**src/rtl/stepper_mmio_responder.sv**
```systemverilog
// stepper_mmio_responder: MMIO step/dir/enable driver with one active and one pending move.
// Status word is a flat concatenation of registered state, readable at any time.
module stepper_mmio_responder #(
    parameter logic [15:0] MIN_HALF  = 16'd2,
    parameter int          DIR_SETUP = 4
) (
    input  logic        clock,
    input  logic        reset,
    input  logic        new_data,
    input  logic [31:0] data_in,
    output logic [31:0] data_out,
    output logic [5:0]  JA
);
    typedef enum logic [1:0] {IDLE, SETUP, STEP_HI, STEP_LO} state_t;
    localparam logic [15:0] SETUP_LOAD = 16'(DIR_SETUP - 1);

    state_t      state_q;
    logic [15:0] timer_q, half_q, pend_half_q;
    logic [13:0] rem_q, done_q, pend_n_q;
    logic        dir_q, step_q, busy_q, pend_valid_q, ovf_q, pend_dir_q;

    logic        cmd_abort, cmd_valid, tick, finish, start, queue, drop;
    logic [15:0] cmd_half_d, src_half_d;
    logic [13:0] src_n_d;
    logic        src_dir_d;

    assign cmd_abort  = new_data & data_in[30];
    assign cmd_valid  = new_data & ~data_in[30] & (data_in[29:16] != 14'd0);
    assign cmd_half_d = (data_in[15:0] < MIN_HALF) ? MIN_HALF : data_in[15:0];
    assign tick       = timer_q == 16'd0;
    assign finish     = (state_q == STEP_LO) & tick & (rem_q == 14'd0);
    // A finishing move hands over to the pending slot first, otherwise to a fresh strobe.
    assign start      = (cmd_valid & ~busy_q) | (finish & (pend_valid_q | cmd_valid));
    assign queue      = cmd_valid & busy_q & (finish ? pend_valid_q : ~pend_valid_q);
    assign drop       = cmd_valid & busy_q & ~finish & pend_valid_q;
    assign src_dir_d  = pend_valid_q ? pend_dir_q  : data_in[31];
    assign src_n_d    = pend_valid_q ? pend_n_q    : data_in[29:16];
    assign src_half_d = pend_valid_q ? pend_half_q : cmd_half_d;

    always_ff @(posedge clock or negedge reset) begin
        if (!reset) begin
            state_q      <= IDLE;
            timer_q      <= 16'd0;
            half_q       <= 16'd0;
            rem_q        <= 14'd0;
            done_q       <= 14'd0;
            dir_q        <= 1'b0;
            step_q       <= 1'b0;
            busy_q       <= 1'b0;
            pend_valid_q <= 1'b0;
            ovf_q        <= 1'b0;
            pend_dir_q   <= 1'b0;
            pend_n_q     <= 14'd0;
            pend_half_q  <= 16'd0;
        end else if (cmd_abort) begin
            state_q      <= IDLE;
            step_q       <= 1'b0;
            busy_q       <= 1'b0;
            rem_q        <= 14'd0;
            pend_valid_q <= 1'b0;
            ovf_q        <= 1'b0;
        end else begin
            if (start) begin
                state_q <= SETUP;
                busy_q  <= 1'b1;
                step_q  <= 1'b0;
                dir_q   <= src_dir_d;
                rem_q   <= src_n_d;
                done_q  <= 14'd0;
                half_q  <= src_half_d;
                timer_q <= SETUP_LOAD;
            end else begin
                case (state_q)
                    IDLE: ;
                    STEP_HI:
                        if (!tick) timer_q <= timer_q - 16'd1;
                        else begin
                            state_q <= STEP_LO;
                            step_q  <= 1'b0;
                            timer_q <= half_q - 16'd1;
                        end
                    default:
                        if (!tick) timer_q <= timer_q - 16'd1;
                        else if (state_q == SETUP || rem_q != 14'd0) begin
                            state_q <= STEP_HI;
                            step_q  <= 1'b1;
                            timer_q <= half_q - 16'd1;
                            rem_q   <= rem_q - 14'd1;
                            done_q  <= done_q + 14'd1;
                        end else begin
                            state_q <= IDLE;
                            busy_q  <= 1'b0;
                        end
                endcase
            end
            if (queue) begin
                pend_valid_q <= 1'b1;
                pend_dir_q   <= data_in[31];
                pend_n_q     <= data_in[29:16];
                pend_half_q  <= cmd_half_d;
            end else if (finish && pend_valid_q) begin
                pend_valid_q <= 1'b0;
            end
            if (drop) ovf_q <= 1'b1;
        end
    end

    assign data_out = {busy_q, pend_valid_q, ovf_q, dir_q, rem_q, done_q};
    assign JA       = {2'b00, busy_q, ~busy_q, dir_q, step_q};
endmodule

```
**config.mk**
```make
export PLATFORM = asap7
export DESIGN_NAME = stepper_mmio_responder
export DESIGN_NICKNAME = d
export VERILOG_FILES = /design/src/rtl/stepper_mmio_responder.sv
export SDC_FILE = /design/constraint.sdc
export NUM_CORES = 1
export LEC_CHECK = 0
export ABC_AREA = 1
export BUFFER_PORTS_ARGS = -buffer_cell BUFx2_ASAP7_75t_R
export CORE_ASPECT_RATIO = 0.7
export CORE_MARGIN = 1
export CORE_UTILIZATION = 45
export CORNER = BC
export DETAILED_ROUTE_END_ITERATION = 10
export MAX_ROUTING_LAYER = M5
export PLACE_DENSITY_LB_ADDON = 0.15
export SLEW_MARGIN = 20
export SYNTH_ARGS = -nofsm -noshare
export SYNTH_HDL_FRONTEND = slang
export SYNTH_SLANG_ARGS = --single-unit
```
**constraint.sdc**
```tcl
# times in ps, capacitances in fF
create_clock -name clock -period 410 [get_ports clock]
set_input_delay 20.5 -clock clock [delete_from_list [all_inputs] [get_ports clock]]
set_output_delay 20.5 -clock clock [all_outputs]
set_load 5 [all_outputs]
```
**asap7_excerpts/config.mk**
```make
# From asap7/config.mk (excerpt)
# The design's config.mk overrides what is set with ?=.
export DONT_USE_CELLS          = *x1p*_ASAP7* *xp*_ASAP7*
export DONT_USE_CELLS          += SDF* ICG*
export IO_PLACER_H             ?= M4
export IO_PLACER_V             ?= M5
export PLACE_DENSITY ?= 0.60
export MIN_ROUTING_LAYER       ?= M2
export MIN_CLK_ROUTING_LAYER   ?= M4
export MAX_ROUTING_LAYER       ?= M7
```
**asap7_excerpts/tech.lef**
```lef
# From asap7/lef/asap7_tech_1x_201209.lef (excerpt)
LAYER M1
  TYPE ROUTING ;
  DIRECTION VERTICAL ;
  PITCH 0.036 ;
  WIDTH 0.018 ;
END M1
LAYER M2
  TYPE ROUTING ;
  DIRECTION HORIZONTAL ;
  WIDTH 0.018 ;
  PITCH 0.045 0.036 ;
END M2
LAYER M3
  TYPE ROUTING ;
  DIRECTION VERTICAL ;
  PITCH 0.036 ;
  WIDTH 0.018 ;
END M3
LAYER M4
  TYPE ROUTING ;
  DIRECTION HORIZONTAL ;
  PITCH 0.048 ;
  WIDTH 0.024 ;
END M4
LAYER M5
  TYPE ROUTING ;
  DIRECTION VERTICAL ;
  PITCH 0.048 ;
  WIDTH 0.024 ;
END M5
LAYER M6
  TYPE ROUTING ;
  DIRECTION HORIZONTAL ;
  PITCH 0.064 ;
  WIDTH 0.032 ;
END M6
LAYER M7
  TYPE ROUTING ;
  DIRECTION VERTICAL ;
  PITCH 0.064 ;
  WIDTH 0.032 ;
  TYPE ROUTING ;
  DIRECTION VERTICAL ;
END M7
# From asap7/lef/asap7sc7p5t_28_R_1x_220121a.lef (excerpt)
SITE asap7sc7p5t
  CLASS CORE ;
  SIZE 0.054 BY 0.270 ;
END asap7sc7p5t
```
**asap7_excerpts/setRC.tcl**
```tcl
# From asap7/setRC.tcl (excerpt)
# Resistance in kohm and capacitance in fF, per um of wire. Final timing uses extracted values instead.
set_layer_rc -layer M2 -resistance 4.62311E-02 -capacitance 1.84542E-01
set_layer_rc -layer M3 -resistance 3.63251E-02 -capacitance 1.53955E-01
set_layer_rc -layer M4 -resistance 2.03083E-02 -capacitance 1.89434E-01
set_layer_rc -layer M5 -resistance 1.93005E-02 -capacitance 1.71593E-01
set_layer_rc -layer M6 -resistance 1.18619E-02 -capacitance 1.76146E-01
set_layer_rc -layer M7 -resistance 1.25311E-02 -capacitance 1.47030E-01
set_wire_rc -signal -resistance 3.23151E-02 -capacitance 1.73323E-01
set_wire_rc -clock -resistance 5.13971E-02 -capacitance 1.44549E-01
```
**asap7_excerpts/cells.lib**
```liberty
/* Parts of the Liberty data used for synthesis and timing (excerpt, values as in the source).
   Cells: for some kinds of gate, the type with the most total area after synthesis (run 1). Some
   cells of the worst setup path after layout (run 1) are included. Some of that path's arcs have
   their delay table, with only the index points near the path's slews and loads. All files have the
   units and conditions of the first. Everything else is left out. */
/* asap7/lib/NLDM/asap7sc7p5t_AO_RVT_FF_nldm_211120.lib.gz */
library (asap7sc7p5t_AO_RVT_FF_nldm_211120) {
  delay_model : table_lookup;
  capacitive_load_unit (1,ff);
  leakage_power_unit : "1pW";
  time_unit : "1ps";
  voltage_unit : "1V";
  nom_temperature : 0;
  nom_voltage : 0.77;
  operating_conditions (PVT_0P77V_0C) {
    process : 1;
    temperature : 0;
    voltage : 0.77;
  }
  lu_table_template (delay_template_7x7_x1) {
    variable_1 : input_net_transition;
    variable_2 : total_output_net_capacitance;
  }
  cell (AOI21x1_ASAP7_75t_R) {
    area : 0.11664;
    pin (Y) {
      direction : output;
      function : "(!A1 * !B) + (!A2 * !B)";
      timing () {
        related_pin : "A2";
        timing_sense : negative_unate;
        timing_type : combinational;
        cell_rise (delay_template_7x7_x1) {
          index_1 ("10, 20, 40, 80");
          index_2 ("2.88, 5.76, 11.52, 23.04");
          values ( \
            "14.3608, 21.6687, 36.3202, 65.4578", \
            "16.7629, 24.143, 38.7732, 67.8957", \
            "20.4805, 28.7235, 43.594, 72.5818", \
            "26.1667, 36.0269, 52.7429, 82.5106" \
          );
        }
      }
    }
    pin (A1) {
      direction : input;
      capacitance : 1.23979;
    }
    pin (A2) {
      direction : input;
      capacitance : 1.08977;
    }
    pin (B) {
      direction : input;
      capacitance : 1.24162;
    }
  }
}
/* asap7/lib/NLDM/asap7sc7p5t_INVBUF_RVT_FF_nldm_220122.lib.gz */
library (asap7sc7p5t_INVBUF_RVT_FF_nldm_211120) {
  lu_table_template (delay_template_7x7_x1) {
    variable_1 : input_net_transition;
    variable_2 : total_output_net_capacitance;
  }
  cell (INVx1_ASAP7_75t_R) {
    area : 0.04374;
    pin (Y) {
      direction : output;
      function : "!A";
      timing () {
        related_pin : "A";
        timing_sense : negative_unate;
        timing_type : combinational;
        cell_fall (delay_template_7x7_x1) {
          index_1 ("80, 160");
          index_2 ("2.88, 5.76, 11.52");
          values ( \
            "24.021, 35.6269, 53.035", \
            "30.6629, 45.8437, 69.4384" \
          );
        }
      }
    }
    pin (A) {
      direction : input;
      capacitance : 0.683716;
    }
  }
}
/* asap7/lib/NLDM/asap7sc7p5t_OA_RVT_FF_nldm_211120.lib.gz */
library (asap7sc7p5t_OA_RVT_FF_nldm_211120) {
  lu_table_template (delay_template_7x7_x1) {
    variable_1 : input_net_transition;
    variable_2 : total_output_net_capacitance;
  }
  cell (OAI21x1_ASAP7_75t_R) {
    area : 0.11664;
    leakage_power () {
      value : 91.5746;
    }
    pin (Y) {
      direction : output;
      function : "(!A1 * !A2) + (!B)";
      timing () {
        related_pin : "A1";
        timing_sense : negative_unate;
        timing_type : combinational;
        cell_fall (delay_template_7x7_x1) {
          index_1 ("20, 40, 80");
          index_2 ("5.76, 11.52, 23.04");
          values ( \
            "18.9553, 30.5535, 53.5439", \
            "22.4005, 34.5899, 57.5673", \
            "27.3377, 41.3182, 65.6091" \
          );
        }
      }
    }
    pin (A1) {
      direction : input;
      capacitance : 1.23921;
    }
    pin (A2) {
      direction : input;
      capacitance : 1.07892;
    }
    pin (B) {
      direction : input;
      capacitance : 1.37889;
    }
  }
}
/* asap7/lib/NLDM/asap7sc7p5t_SIMPLE_RVT_FF_nldm_211120.lib.gz */
library (asap7sc7p5t_SIMPLE_RVT_FF_nldm_250407) {
  lu_table_template (delay_template_7x7) {
    variable_1 : input_net_transition;
    variable_2 : total_output_net_capacitance;
  }
  cell (NAND2x1_ASAP7_75t_R) {
    area : 0.08748;
    cell_leakage_power : 73.0228;
    leakage_power () {
      value : 73.0228;
    }
    pin (Y) {
      direction : output;
      function : "(!A) + (!B)";
    }
    pin (A) {
      direction : input;
      capacitance : 1.07898;
    }
    pin (B) {
      direction : input;
      capacitance : 1.08055;
    }
  }
  cell (NAND2x2_ASAP7_75t_R) {
    area : 0.1458;
    pin (Y) {
      direction : output;
      function : "(!A) + (!B)";
      timing () {
        related_pin : "A";
        timing_sense : negative_unate;
        timing_type : combinational;
        cell_rise (delay_template_7x7) {
          index_1 ("10, 20, 40");
          index_2 ("2.88, 5.76");
          values ( \
            "11.3785, 15.3199", \
            "14.6549, 18.7669", \
            "19.5022, 24.8643" \
          );
        }
      }
    }
    pin (A) {
      direction : input;
      capacitance : 2.09909;
    }
    pin (B) {
      direction : input;
      capacitance : 2.22176;
    }
  }
  cell (NOR2x2_ASAP7_75t_R) {
    area : 0.1458;
    pin (Y) {
      direction : output;
      function : "(!A * !B)";
      timing () {
        related_pin : "A";
        timing_sense : negative_unate;
        timing_type : combinational;
        cell_fall (delay_template_7x7) {
          index_1 ("10, 20, 40");
          index_2 ("5.76, 11.52");
          values ( \
            "13.7471, 20.5541", \
            "16.8879, 23.7455", \
            "21.8272, 29.9906" \
          );
        }
      }
    }
    pin (A) {
      direction : input;
      capacitance : 2.10831;
    }
    pin (B) {
      direction : input;
      capacitance : 2.22658;
    }
  }
}
/* asap7/lib/NLDM/asap7sc7p5t_SEQ_RVT_FF_nldm_220123.lib */
library (asap7sc7p5t_SEQ_RVT_FF_nldm_220123) {
  lu_table_template (delay_template_7x7) {
    variable_1 : input_net_transition;
    variable_2 : total_output_net_capacitance;
  }
  cell (DFFASRHQNx1_ASAP7_75t_R) {
    area : 0.37908;
    leakage_power () {
      value : 190.671;
    }
    pin (QN) {
      direction : output;
      function : "IQN";
      timing () {
        related_pin : "CLK";
        timing_sense : non_unate;
        timing_type : rising_edge;
        cell_fall (delay_template_7x7) {
          index_1 ("20, 40, 80");
          index_2 ("2.88, 5.76, 11.52");
          values ( \
            "51.0991, 60.73, 76.2625", \
            "55.2367, 64.8754, 80.4174", \
            "60.7485, 70.3828, 85.9414" \
          );
        }
      }
    }
    pin (CLK) {
      direction : input;
      capacitance : 0.503152;
    }
    pin (D) {
      direction : input;
      capacitance : 0.623429;
    }
    pin (RESETN) {
      direction : input;
      capacitance : 0.802909;
    }
    pin (SETN) {
      direction : input;
      capacitance : 1.16446;
    }
    ff (IQN,IQNN) {
      clear : "!SETN";
      clocked_on : "CLK";
      next_state : "!D";
      preset : "!RESETN";
    }
  }
}
```
# ---- Word level (Yosys, flattened, before mapping)
# Index checks and enable logic that the tools add are counted.
dict set report word_totals {
  regBits 98
  input_bits 35
  output_inout_bits 38
  word_cells 109
}
dict set report op_classes {
  n_addsub 4
  magnitude_cmp 1
  eq_ne 9
  muxes 41
  bitwise_logic 18
  n_reduce_logical 23
}
# op n
set op_table {}
lappend op_table {{2-to-1 mux 14 bit} 10}
lappend op_table {{2-to-1 mux 16 bit} 6}
lappend op_table {{case mux 16 bit (2 select lines)} 1}
lappend op_table {{subtractor 16 x 1 -> 16 bit (second input constant)} 2}
lappend op_table {{nonzero test 14 bit} 2}
lappend op_table {{2-to-1 mux 1 bit} 17}
lappend op_table {{zero test 16 bit} 1}
lappend op_table {{less-than comparator 16 x 2 -> 1 bit (second input constant)} 1}
lappend op_table {{adder 14 x 1 -> 14 bit (second input constant)} 1}
lappend op_table {{zero test 14 bit} 1}
lappend op_table {{subtractor 14 x 1 -> 14 bit (second input constant)} 1}
lappend op_table {{AND reduction 3 bit} 4}
lappend op_table {{AND 1 bit} 11}
lappend op_table {{2-to-1 mux 2 bit} 5}
lappend op_table {{nonzero test 3 bit} 3}
lappend op_table {{inequality test 3 bit (second input constant)} 2}
lappend op_table {{AND reduction 2 bit} 3}
lappend op_table {{nonzero test 2 bit} 3}
lappend op_table {{inverter 1 bit} 5}
lappend op_table {{equality test 2 bit (second input constant)} 2}
lappend op_table {{inequality test 4 x 1 -> 1 bit (second input constant)} 1}
lappend op_table {{case mux 2 bit (2 select lines)} 1}
lappend op_table {{AND reduction 4 bit} 1}
lappend op_table {{nonzero test 4 bit} 1}
lappend op_table {{10 further kinds} 11}

# ---- Logic depth before layout (Yosys ltp)
# Gate-level depths: netlist (run 1).
dict set report logic_depth {
  depth_word 8
  mapped_depth 13
  ltp_nobuf 12
}

# ---- Worst setup path after synthesis (run 1)
# Ideal clock, no wire load.
dict set report synth_path {
  path_type {reg-to-reg}
  from {register rem_q[0]}
  to {register dir_q}
  setup_time_ps 14.7
  t_arrival_ps 246.2
  t_required_ps 395.3
  path_slack_ps 149.2
  stages_incl_launch_ff 10
  path_buffers 1
  period_less_slack_ps 260.8
  path_cell_list {DFFASRHQNx1 > NAND2x2 > NOR2x2 > NAND3x2 > NOR3x2 > AOI21x1 > OAI21x1 > NAND2x2 > BUFx3 > OA21x2}
}
dict set report synth_via {
  elab_chain_len 5
}
# item line_no
set synth_rtl {}
lappend synth_rtl {{start: declaration} 19} ;# logic [13:0] rem_q, done_q, pend_n_q;
lappend synth_rtl {{start signal: assignment} 68} ;# rem_q <= src_n_d;
lappend synth_rtl {{start signal: assignment} 88} ;# rem_q <= rem_q - 14'd1;
lappend synth_rtl {{zero test 14 bit} 31} ;# assign finish = (state_q == STEP_LO) & tick & (rem_q == 14'd0);
lappend synth_rtl {{AND 1 bit} 31}
lappend synth_rtl {{AND 1 bit} 33} ;# assign start = (cmd_valid & ~busy_q) | (finish & (pend_valid_q | cmd_valid));
lappend synth_rtl {{OR 1 bit} 33}
lappend synth_rtl {{AND reduction 2 bit (no source line)} n/a}
lappend synth_rtl {{end signal: assignment} 67} ;# dir_q <= src_dir_d;
lappend synth_rtl {{end: declaration} 20} ;# logic dir_q, step_q, busy_q, pend_valid_q, ovf_q, pend_dir_q;
# Every way passes these cells.
# A chain may end at the register's enable or synchronous reset.

# ---- Worst setup path in the final report (run 1)
dict set report layout_path {
  from {register rem_q[0]}
  to {register timer_q[6]}
}
dict set report layout_via {
  elab_chain_len 6
  elab_cells_between_ends 10
  classes_between {eq/ne: 2; mux: 1; bitwise: 3; reduce/logical: 4}
}
# item line_no
set layout_rtl {}
lappend layout_rtl {{zero test 14 bit} 31}
lappend layout_rtl {{AND 1 bit} 31}
lappend layout_rtl {{AND 1 bit} 33}
lappend layout_rtl {{OR 1 bit} 33}
lappend layout_rtl {{inequality test 4 x 1 -> 1 bit (no source line) or inequality test 2 bit (tied branches)} n/a}
lappend layout_rtl {{AND reduction 3 bit (no source line)} n/a}
lappend layout_rtl {{end signal: assignment} 76} ;# if (!tick) timer_q <= timer_q - 16'd1;
lappend layout_rtl {{end signal: assignment} 80} ;# timer_q <= half_q - 16'd1;
lappend layout_rtl {{end signal: assignment} 83} ;# if (!tick) timer_q <= timer_q - 16'd1;
lappend layout_rtl {{end: declaration} 18} ;# logic [15:0] timer_q, half_q, pend_half_q;
# Parallel ways exist; a longest one is shown, timed or not.

# ---- The excerpt's cells in the synthesized netlist (run 1)
# cell n area_um2
set synth_cell_usage {}
lappend synth_cell_usage {DFFASRHQNx1 98 37.150}
lappend synth_cell_usage {OAI21x1 130 15.163}
lappend synth_cell_usage {NAND2x1 105 9.185}
lappend synth_cell_usage {INVx1 147 6.430}
lappend synth_cell_usage {AOI21x1 22 2.566}
lappend synth_cell_usage {NAND2x2 12 1.750}
lappend synth_cell_usage {NOR2x2 5 0.729}
lappend synth_cell_usage {{other types (27)} 276 29.043}
lappend synth_cell_usage {{all cells} 795 102.016}

# ---- Cell delays on the worst setup path of the routed design (run 1)
# Loads are pin plus wire capacitance. Wire resistance can move a delay away from a plain table lookup.
dict set report layout_launch {
  path_type {reg-to-reg}
  launch_clock_arrival_ps 50.3
}
# cell arc edge_in_out input_wire_delay_ps input_slew_ps load_cap_fF cell_delay_ps t_out_ps
set layout_arcs {}
lappend layout_arcs {DFFASRHQNx1 {CLK to QN} {rise to fall} 0.0 22.9 4.15 55.8 106.2}
lappend layout_arcs {NAND2x2 {A to Y} {fall to rise} 0.3 34.4 3.97 19.9 126.4}
lappend layout_arcs {NOR2x2 {A to Y} {rise to fall} 0.3 22.8 7.80 19.4 146.1}
lappend layout_arcs {NAND3x2 {A to Y} {fall to rise} 1.2 27.5 7.91 23.3 170.7}
lappend layout_arcs {NOR3x2 {A to Y} {rise to fall} 1.4 35.6 5.26 19.3 191.4}
lappend layout_arcs {AOI21x1 {A2 to Y} {fall to rise} 0.4 30.7 3.18 19.5 211.2}
lappend layout_arcs {OAI21x1 {A1 to Y} {rise to fall} 0.1 29.8 12.49 33.4 244.7}
lappend layout_arcs {AOI21x1 {A2 to Y} {fall to rise} 1.4 64.4 17.14 61.9 308.0}
lappend layout_arcs {INVx1 {A to Y} {rise to fall} 1.9 112.5 5.07 36.3 346.2}
lappend layout_arcs {OAI21x1 {A2 to Y} {fall to rise} 0.5 50.6 0.73 14.4 361.1}
dict set report layout_capture {
  t_arrival_ps 361.1
  t_required_ps 446.7
  path_slack_ps 85.6
}

==> impl_metrics.yaml, run 1 <==
status:
  outcome: "finished clean"
final_layout:
  final_nets: 1039
  final_area_sq_um: 118
  multi_input_area_sq_um: 54.4
  drive_above_1_share_pct: 23.3
  fin_util_pct: 53.0
  antennaDiodeCount: 0
  fill_cells: 1203
  regArea_sq_um: 37.1
  area_delta_synth_final_pct: 15.6
timing:
  slew_violations: 0
  fin_ws_ps: 85.6
  slew_headroom_pct: 47.0
  rsz0062_at_grt: "false"
  period_share_pct: 79.1
  finClkSkew_ps: 4.32
  final_hold_viol_count: 0
  fin_crit_ps: 324
  setup-tns-final_ps: 0
  maxClockFrequency_ghz: 3.08
  worst_pin_slew_ps: 169
  setup_viol: 0
synth:
  async_reset_ff_share_pct: 100
  synth_area_leaders: "DFFASRHQNx1 36%, OAI21x1 15%, NAND2x1 9.0%, NOR2x1 7.9%, INVx1 6.3%"
  synth_area_leader_cell: "DFFASRHQNx1"
  yosysMostFrequentCell: "INVx1"
  yosys-top-cells-count: "147 x INVx1, 130 x OAI21x1, 105 x NAND2x1, 98 x DFFASRHQNx1, 92 x NOR2x1"
  ys_types: 34
  avgSynthCellArea_sq_um: 0.128
  ys_ff_latch: 98
  synth_area_sq_um: 102
  synth_flop_cell: "DFFASRHQNx1"
  synth_top_area_share_pct: 36.4
  synthCells: 795
  ys_seq_area_share_pct: 36.4
  yosys_warnings: 1
route:
  vias: 7043
  m3_length_um: 828
  firstDrtPassIters: 4
  wl_m2_um: 952
  vias_per_cell: 6.40
  m4_length_um: 146
  drc: 0
  wl_um: 1960
  drt_iter0_drc: 147
  wl_per_cell_um: 1.78
  postRouteAntennaNets: 0
clock_network:
  cts_tree: "done"
  path_clk_slew_ps: 25
  h-tree-depth: 3
  clock_latency_ps: 52
  clockBufferDepth: 2
  clkSinkCount: 98
  root_buffer: "BUFx4"
  cts_made_buffers: 9
  post_cts_resized: 0
power:
  seqPwrFrac_pct: 29.0
  intPower_uw: 993
  p_sw_uw: 930
  pwr-share-comb_pct: 59.0
  clockPowerShare_pct: 12.1
  power_density_nw_per_um2: 16300
  max-vdd-ir-drop_mv: 3.54
  power_uw: 1920
  leakagePower_uw: 0.0574
  switching_share_pct: 48.4
placement:
  place.gp.congestion: 0.615
  place_area_sq_um: 111
  pre_cts_slack_ps: 91.7
  port-buffer-count: 70
  dpl.hpwl_um: 1420
floorplan:
  start_util_pct: 45.8
  die-area_sq_um: 292
  fp.coreArea_sq_um: 223
  die_w_um: 20.0
  die_h_um: 14.6
  row_count: 46
  io_pins: 73
global_route:
  grt_pass1_wl_um: 3220
  grt_overflow: 0
  grt_start_max_net_pins: 66
  grt_pass1_vias: 6366
  track_usage_pct: 11.0
setup_path:
  cp.arrival_ps: 361
  critPathKind: "flop to flop"
  critPathLaunchType: "flop"
  end_kind: "flop"
  required_ps: 447
  path_max_fanout: 13
  reg2reg_slack_ps: 86
min_path:
  hold_path_class: "input port to flop"
job:
  cap_violations: 0
## final cells by class
| type | count | area share, % |
|---|---|---|
| well taps | 92 | 2.27 |
| tie cells | 100 | 3.71 |
| repair buffers | 141 | 8.92 |
| clock inverters | 4 | 0.742 |
| clock buffers | 11 | 1.17 |
| inverters | 149 | 5.55 |
| multi-input cells | 505 | 46.1 |
| flip-flops and latches | 98 | 31.5 |
## cells in the final DEF, fill, tap and decap left out
master / count
BUFx4: 9
TIEHIx1: 98
OR2x2: 3
NAND3x2: 2
XOR2x2: 19
DFFASRHQNx1: 98
OAI21x1: 130
TIELOx1: 2
NAND3x1: 18
NOR3x2: 1
AOI21x1: 22
AND2x2: 10
BUFx6f: 2
CKINVDCx6p67: 1
NAND2x1: 105
OA21x2: 23
BUFx3: 7
NOR3x1: 10
OR3x1: 2
NOR2x1: 92
INVx5: 2
NOR2x2: 5
AOI22x1: 2
AND5x1: 2
INVx2: 2
AO21x1: 37
OR4x1: 2
AND3x1: 2
AND4x1: 1
NAND2x2: 12
BUFx2: 132
AO32x1: 1
XNOR2x2: 2
OR5x1: 2
INVx1: 147
CKINVDCx5p33: 1
BUFx12: 2
## cell families after synthesis
| logic type | count (synthesis) | share of synthesized area (%) |
|---|---|---|
| other | 2 | 0.0858 |
| flip-flops | 98 | 36.4 |
| AO/OA/AOI/OAI | 215 | 23.3 |
| AND/OR/NAND/NOR | 269 | 26.8 |
| buffers and inverters | 190 | 10.1 |
| XOR/XNOR | 21 | 3.30 |
## per-stage QoR
stage                     hold slack [ps]  std cells
after global routing                0.655       1100
after floorplan                      3.60        893
after detailed placement             35.9       1023
final                                2.49       1100
after global placement               35.9       1023
after CTS                           0.544       1098
## worst paths after layout
kind / from / to / cells after the start
setup / recovery: rem_q[0] / timer_q[6] / 9
hold / removal: data_in[7] / pend_half_q[7] / 5
setup reg to reg: rem_q[0] / timer_q[6] / 9
hold reg to reg: timer_q[2] / timer_q[2] / 1
max in group asynchronous: reset / half_q[7] / 3
min in group asynchronous: reset / done_q[11] / 2
## power groups by stage
stage | registers (uW) | clock network [uW] | logic [uW]
6_report | 557 | 232 | 1130
5_1_grt | 565 | 247 | 1190
4_1_cts | 558 | 237 | 1140
3_5_place_dp | 567 | 0 | 1120
3_3_place_gp | 567 | 0 | 1120
2_1_floorplan | 558 | 0 | 1010
## repair_timing
action,in CTS,in global routing
endpoints found under the setup margin,0,0
setup buffers,0,0
hold buffers,60,2
endpoints found under the hold margin,46,4
## worst max-delay path, stage by stage (launching register included)
cell         delay (ps)
DFFASRHQNx1          56
NAND2x2              20
NOR2x2               19
NAND3x2              23
NOR3x2               19
AOI21x1              20
OAI21x1              33
AOI21x1              62
INVx1                36
OAI21x1              14
## registers in the layout, indices dropped and copies added, names as in the netlist
register,count
pend_dir_q,1
step_q,1
done_q,14
pend_half_q,16
ovf_q,1
timer_q,16
rem_q,14
pend_valid_q,1
state_q,2
dir_q,1
pend_n_q,14
busy_q,1
half_q,16
## routing by layer
| metal | track usage, % | share of wire, % |
|---|---|---|
| M7 | - | 0 |
| M6 | - | 0 |
| M5 | 1.30 | 1.8 |
| M4 | 2.51 | 7.4 |
| M3 | 14.3 | 42 |
| M2 | 23.5 | 49 |
(Power assumes the default switching activity.)
==> inputs of run 2 (changes only) <==
clock period = 280 ps   (was 410 ps; I/O delays follow)
==> run 2 against run 1 <==
Via count grew 3.5%. Combinational power grew 55%. Critical endpoint is now rem_q[6]. First-iteration DRC count shrank 37%. Sequential share of layout area fell by 1.5 points. Sequential power rose by 46%. Utilization rose by 2.7 points. Worst hold slack improved by 1.0 ps.
==> impl_metrics.yaml, run 2 (synthesis gave the netlist of run 1 again) <==
floorplan:
  io_pins: 73
  start_util_pct: 45.8
  die_h_um: 14.6
  fp.coreArea_sq_um: 223
  row_count: 46
  die-area_sq_um: 292
  die_w_um: 20.0
power:
  leakagePower_uw: 0.0631
  max-vdd-ir-drop_mv: 5.27
  power_density_nw_per_um2: 23300
  power_uw: 2880
route:
  vias_per_cell: 6.22
  m4_length_um: 144
  vias: 7288
  wl_m2_um: 945
  postRouteAntennaNets: 0
  wl_um: 2010
  m3_length_um: 885
  wl_per_cell_um: 1.72
  drt_iter0_drc: 92
  drc: 0
  firstDrtPassIters: 4
global_route:
  grt_overflow: 0
  grt_pass1_vias: 6597
  grt_pass1_wl_um: 3270
  track_usage_pct: 11.2
  grt_start_max_net_pins: 70
status:
  outcome: "finished clean"
timing:
  worst_pin_slew_ps: 205
  maxClockFrequency_ghz: 3.67
  final_hold_viol_count: 0
  slew_headroom_pct: 35.8
  fin_crit_ps: 272
  rsz0062_at_grt: "true"
  period_share_pct: 97.2
  setup-tns-final_ps: 0
  slew_violations: 0
  fin_ws_ps: 7.74
  finClkSkew_ps: 4.65
  setup_viol: 0
clock_network:
  clock_latency_ps: 52
  clockBufferDepth: 2
  cts_made_buffers: 9
  cts_tree: "done"
  h-tree-depth: 3
  path_clk_slew_ps: 23
  root_buffer: "BUFx4"
  clkSinkCount: 98
placement:
  pre_cts_slack_ps: 5.24
  place.gp.congestion: 0.613
  port-buffer-count: 70
  place_area_sq_um: 113
  dpl.hpwl_um: 1450
job:
  cap_violations: 0
final_layout:
  final_area_sq_um: 124
  final_nets: 1111
  area_delta_synth_final_pct: 21.5
  antennaDiodeCount: 0
  fill_cells: 1252
  drive_above_1_share_pct: 28.4
  mostFrequentLayoutCell: "BUFx2"
  layout_common_cells: "166 x BUFx2, 147 x INVx1, 130 x OAI21x1"
  top_regs: "half_q: 16 flops, pend_half_q: 16 flops, timer_q: 16 flops"
setup_path:
  path_depth: 11
  cpMaxStageDelayCell: "DFFASRHQNx1"
  end_kind: "flop"
  critical_path.max_stage_delay_ps: 55
  worst_r2r_path_depth: 11
  path_max_fanout: 16
  cp_top_family: "simple AND/OR/NAND/NOR gates"
  crit_buf_inv: 2
  required_ps: 317
  critPathKind: "flop to flop"
  critPathLaunchType: "flop"
  path_cells: "NAND2x2, NOR2x2, NAND3x2, NOR3x2, AOI21x1, OAI21x1, BUFx3, BUFx6f, NOR2x1, NOR2x1, OAI21x1"
  cp.arrival_ps: 309
min_path:
  hold_depth: 4
  hold_path_class: "input port to flop"
run 2: final timing paths:
check                                 from               to  slack [ps]
worst min register to register  timer_q[6]       timer_q[6]          42
worst min-delay path            data_in[8]        half_q[8]           4
worst max-delay path              rem_q[0]         rem_q[6]           8
min in group asynchronous            reset        done_q[9]          12
max in group asynchronous            reset  pend_half_q[14]         202
worst max register to register    rem_q[0]         rem_q[6]           8
run 2: cell type report:
cell class                      count  area (sq um)  share of cell area, %
Timing Repair Buffer              213          16.9                   13.6
Inverter                          149          6.55                   5.28
Clock inverter                      5         0.729                  0.588
Clock buffer                       10          1.15                  0.930
Tie cell                          100          4.37                   3.53
Sequential cell                    98          37.1                   30.0
Multi-Input combinational cell    505          54.4                   43.9
Tap cell                           92          2.68                   2.16
run 2: worst min-delay path: cells and delay by family:
family,cells,cell delay (ps)
AOI/OAI and AO/OA,2,30
buffers and inverters,2,24
run 2: timing repair:
action	in CTS	in global routing
setup endpoints to repair	0	21
endpoints found under the hold margin	145	0
hold buffers	96	0
gates resized for setup	0	1
setup buffers	0	22
run 2: routing by layer:
| metal | share of wire, % | global-route usage, % | vias to the layer above |
|---|---|---|---|
| M6 | 0 | - | 0 |
| M3 | 44 | 15.4 | 274 |
| M2 | 47 | 22.9 | 4043 |
| M5 | 1.8 | 1.44 | 0 |
| M1 | - | - | 2926 |
| M7 | 0 | - | - |
| M4 | 7.2 | 2.34 | 45 |
run 2: where the power goes:
part	switching (uW)	internal, uW	total (uW)
sequential	137	678	815
clock	200	117	317
combinational	1040	707	1750
run 2: through the flow:
step / utilization (%) / instances / hold WS (ps)
floorplan: - / 893 / -2.90
global placement: 50.8 / 1039 / 16.6
detailed placement: 50.8 / 1039 / 16.1
CTS: 54.8 / 1150 / 0.835
global route: 55.7 / 1172 / 1.69
finish: 55.7 / 1172 / 3.51
==> inputs of run 3 (changes only) <==
PLACE_DENSITY = 0.67   (was not set)
PLACE_DENSITY_LB_ADDON = not set   (was 0.15)
==> run 3 against run 2 <==
Utilization is 0.33 points lower. First-iteration DRC count decreased by 23%. Non-clock buffer count decreased by 12. Sequential share of layout area is 0.18 points higher. Global-route usage is 0.067 points lower. Worst hold slack got worse by 3.0 ps. Critical path depth unchanged. Combinational power barely moved. Sequential power decreased by 0.9%. Largest cell class unchanged. Highest routed layer unchanged.
==> impl_metrics.yaml, run 3 (synthesis gave the netlist of run 1 again) <==
clock_network:
  cts_made_buffers: 9
  path_clk_slew_ps: 25
  root_buffer: "BUFx4"
  clockBufferDepth: 2
  clock_latency_ps: 52
  clkSinkCount: 98
  cts_tree: "done"
  h-tree-depth: 3
route:
  drt_iter0_drc: 71
  wl_m2_um: 914
  maxUsedRoutingLayer: "M5"
  wl_um: 1980
  postRouteAntennaNets: 0
  wl_per_cell_um: 1.71
  vias_per_cell: 6.25
  m4_length_um: 155
  m3_length_um: 879
  firstDrtPassIters: 4
  drc: 0
  vias: 7262
setup_path:
  required_ps: 316
  end_kind: "flop"
  critPathKind: "flop to flop"
  r2r_start: "timer_q[6]"
  crit_start: "timer_q[6]"
  critPathLaunchType: "flop"
  worst_r2r_path_depth: 11
  cp.arrival_ps: 304
  path_max_fanout: 18
power:
  seqPwrFrac_pct: 28.2
  switching_share_pct: 48.0
  p_sw_uw: 1370
  clockPowerShare_pct: 11.2
  power_density_nw_per_um2: 23300
  pwr-share-comb_pct: 60.5
  intPower_uw: 1490
  max-vdd-ir-drop_mv: 5.54
  leakagePower_uw: 0.0623
placement:
  pre_cts_slack_ps: 1.14
  placed_cells: 1040
  port-buffer-count: 70
  dpl.hpwl_um: 1430
  place.gp.congestion: 0.604
  place_area_sq_um: 113
final_layout:
  final_area_sq_um: 123
  antennaDiodeCount: 0
  layout_common_cells: "168 x BUFx2, 147 x INVx1, 130 x OAI21x1"
  mostFrequentLayoutCell: "BUFx2"
  fin_util_pct: 55.3
  area_delta_synth_final_pct: 20.8
  drive_above_1_share_pct: 27.7
  final_nets: 1099
  top_regs: "half_q: 16 flops, pend_half_q: 16 flops, timer_q: 16 flops"
  layout.cells.non_filler: 1161
timing:
  slew_violations: 0
  worst_pin_slew_ps: 149
  fin_ws_ps: 12.6
  rsz0062_at_grt: "false"
  slew_headroom_pct: 53.6
  final_hold_viol_count: 0
  setup-tns-final_ps: 0
  period_share_pct: 95.5
  setup_viol: 0
  fin_crit_ps: 267
  maxClockFrequency_ghz: 3.74
  finClkSkew_ps: 5.28
global_route:
  grt_start_max_net_pins: 66
  grt_overflow: 0
  track_usage_pct: 11.1
  grt_pass1_vias: 6636
  grt_pass1_wl_um: 3250
job:
  cap_violations: 0
floorplan:
  io_pins: 73
  fp.coreArea_sq_um: 223
  row_count: 46
  die-area_sq_um: 292
  die_h_um: 14.6
  start_util_pct: 45.8
  die_w_um: 20.0
status:
  outcome: "finished clean"
min_path:
  hold_path_class: "input port to asynchronous set/reset pin"
-- run 3: final timing paths --
check                               to  slack (ps)
setup / recovery             done_q[3]          13
hold / removal               done_q[1]         0.5
setup reg to reg             done_q[3]          13
hold reg to reg             timer_q[2]          41
max in group asynchronous  pend_n_q[8]         248
min in group clock          half_q[15]           4
-- run 3: stage by stage --
stage                     power (uW)  hold WS (ps)
after CTS                       2850         0.250
after detailed placement        2500          21.5
after global placement          2480          21.9
after global routing            2980          1.64
final                           2870         0.511
after floorplan                 2290         -2.90
-- run 3: power by group through the flow --
stage | logic (uW) | clock network, uW | registers (uW)
2_1_floorplan | 1480 | 0 | 818
4_1_cts | 1710 | 327 | 812
5_1_grt | 1820 | 342 | 821
6_report | 1740 | 322 | 808
3_3_place_gp | 1660 | 0 | 825
3_5_place_dp | 1670 | 0 | 826
-- run 3: layout make-up --
cell class                      count  area, sq um
Sequential cell                    98         37.1
Tie cell                          100         4.37
Fill cell                        1274         99.5
Tap cell                           92         2.68
Timing Repair Buffer              201         15.8
Clock buffer                       11         1.22
Multi-Input combinational cell    505         54.4
Clock inverter                      5        0.962
Inverter                          149         6.55
-- run 3: per-layer routing --
layer / GRT usage (%) / vias to the layer above
M5: 1.47 / 0
M2: 22.8 / 3992
M3: 15.3 / 329
M4: 2.34 / 38
M1: - / 2903
M7: - / -
M6: - / 0
-- run 3: timing repair --
action | CTS | global route
hold buffers | 97 | 0
gates resized for setup | 0 | 3
pin swaps | 1 | 2
setup buffers | 2 | 6
hold endpoints to repair | 61 | 0
setup endpoints to repair | 2 | 21
-- run 3: worst max-delay path: stages (launching register included) --
cell and delay, ps:
DFFASRHQNx1 54, INVx1 19, NOR3x1 16, NAND2x1 14, NOR3x1 23, NAND3x2 21, OAI21x1 21, BUFx6f 22
AOI21x1 13, BUFx6f 22, NAND2x1 12, OAI21x1 7
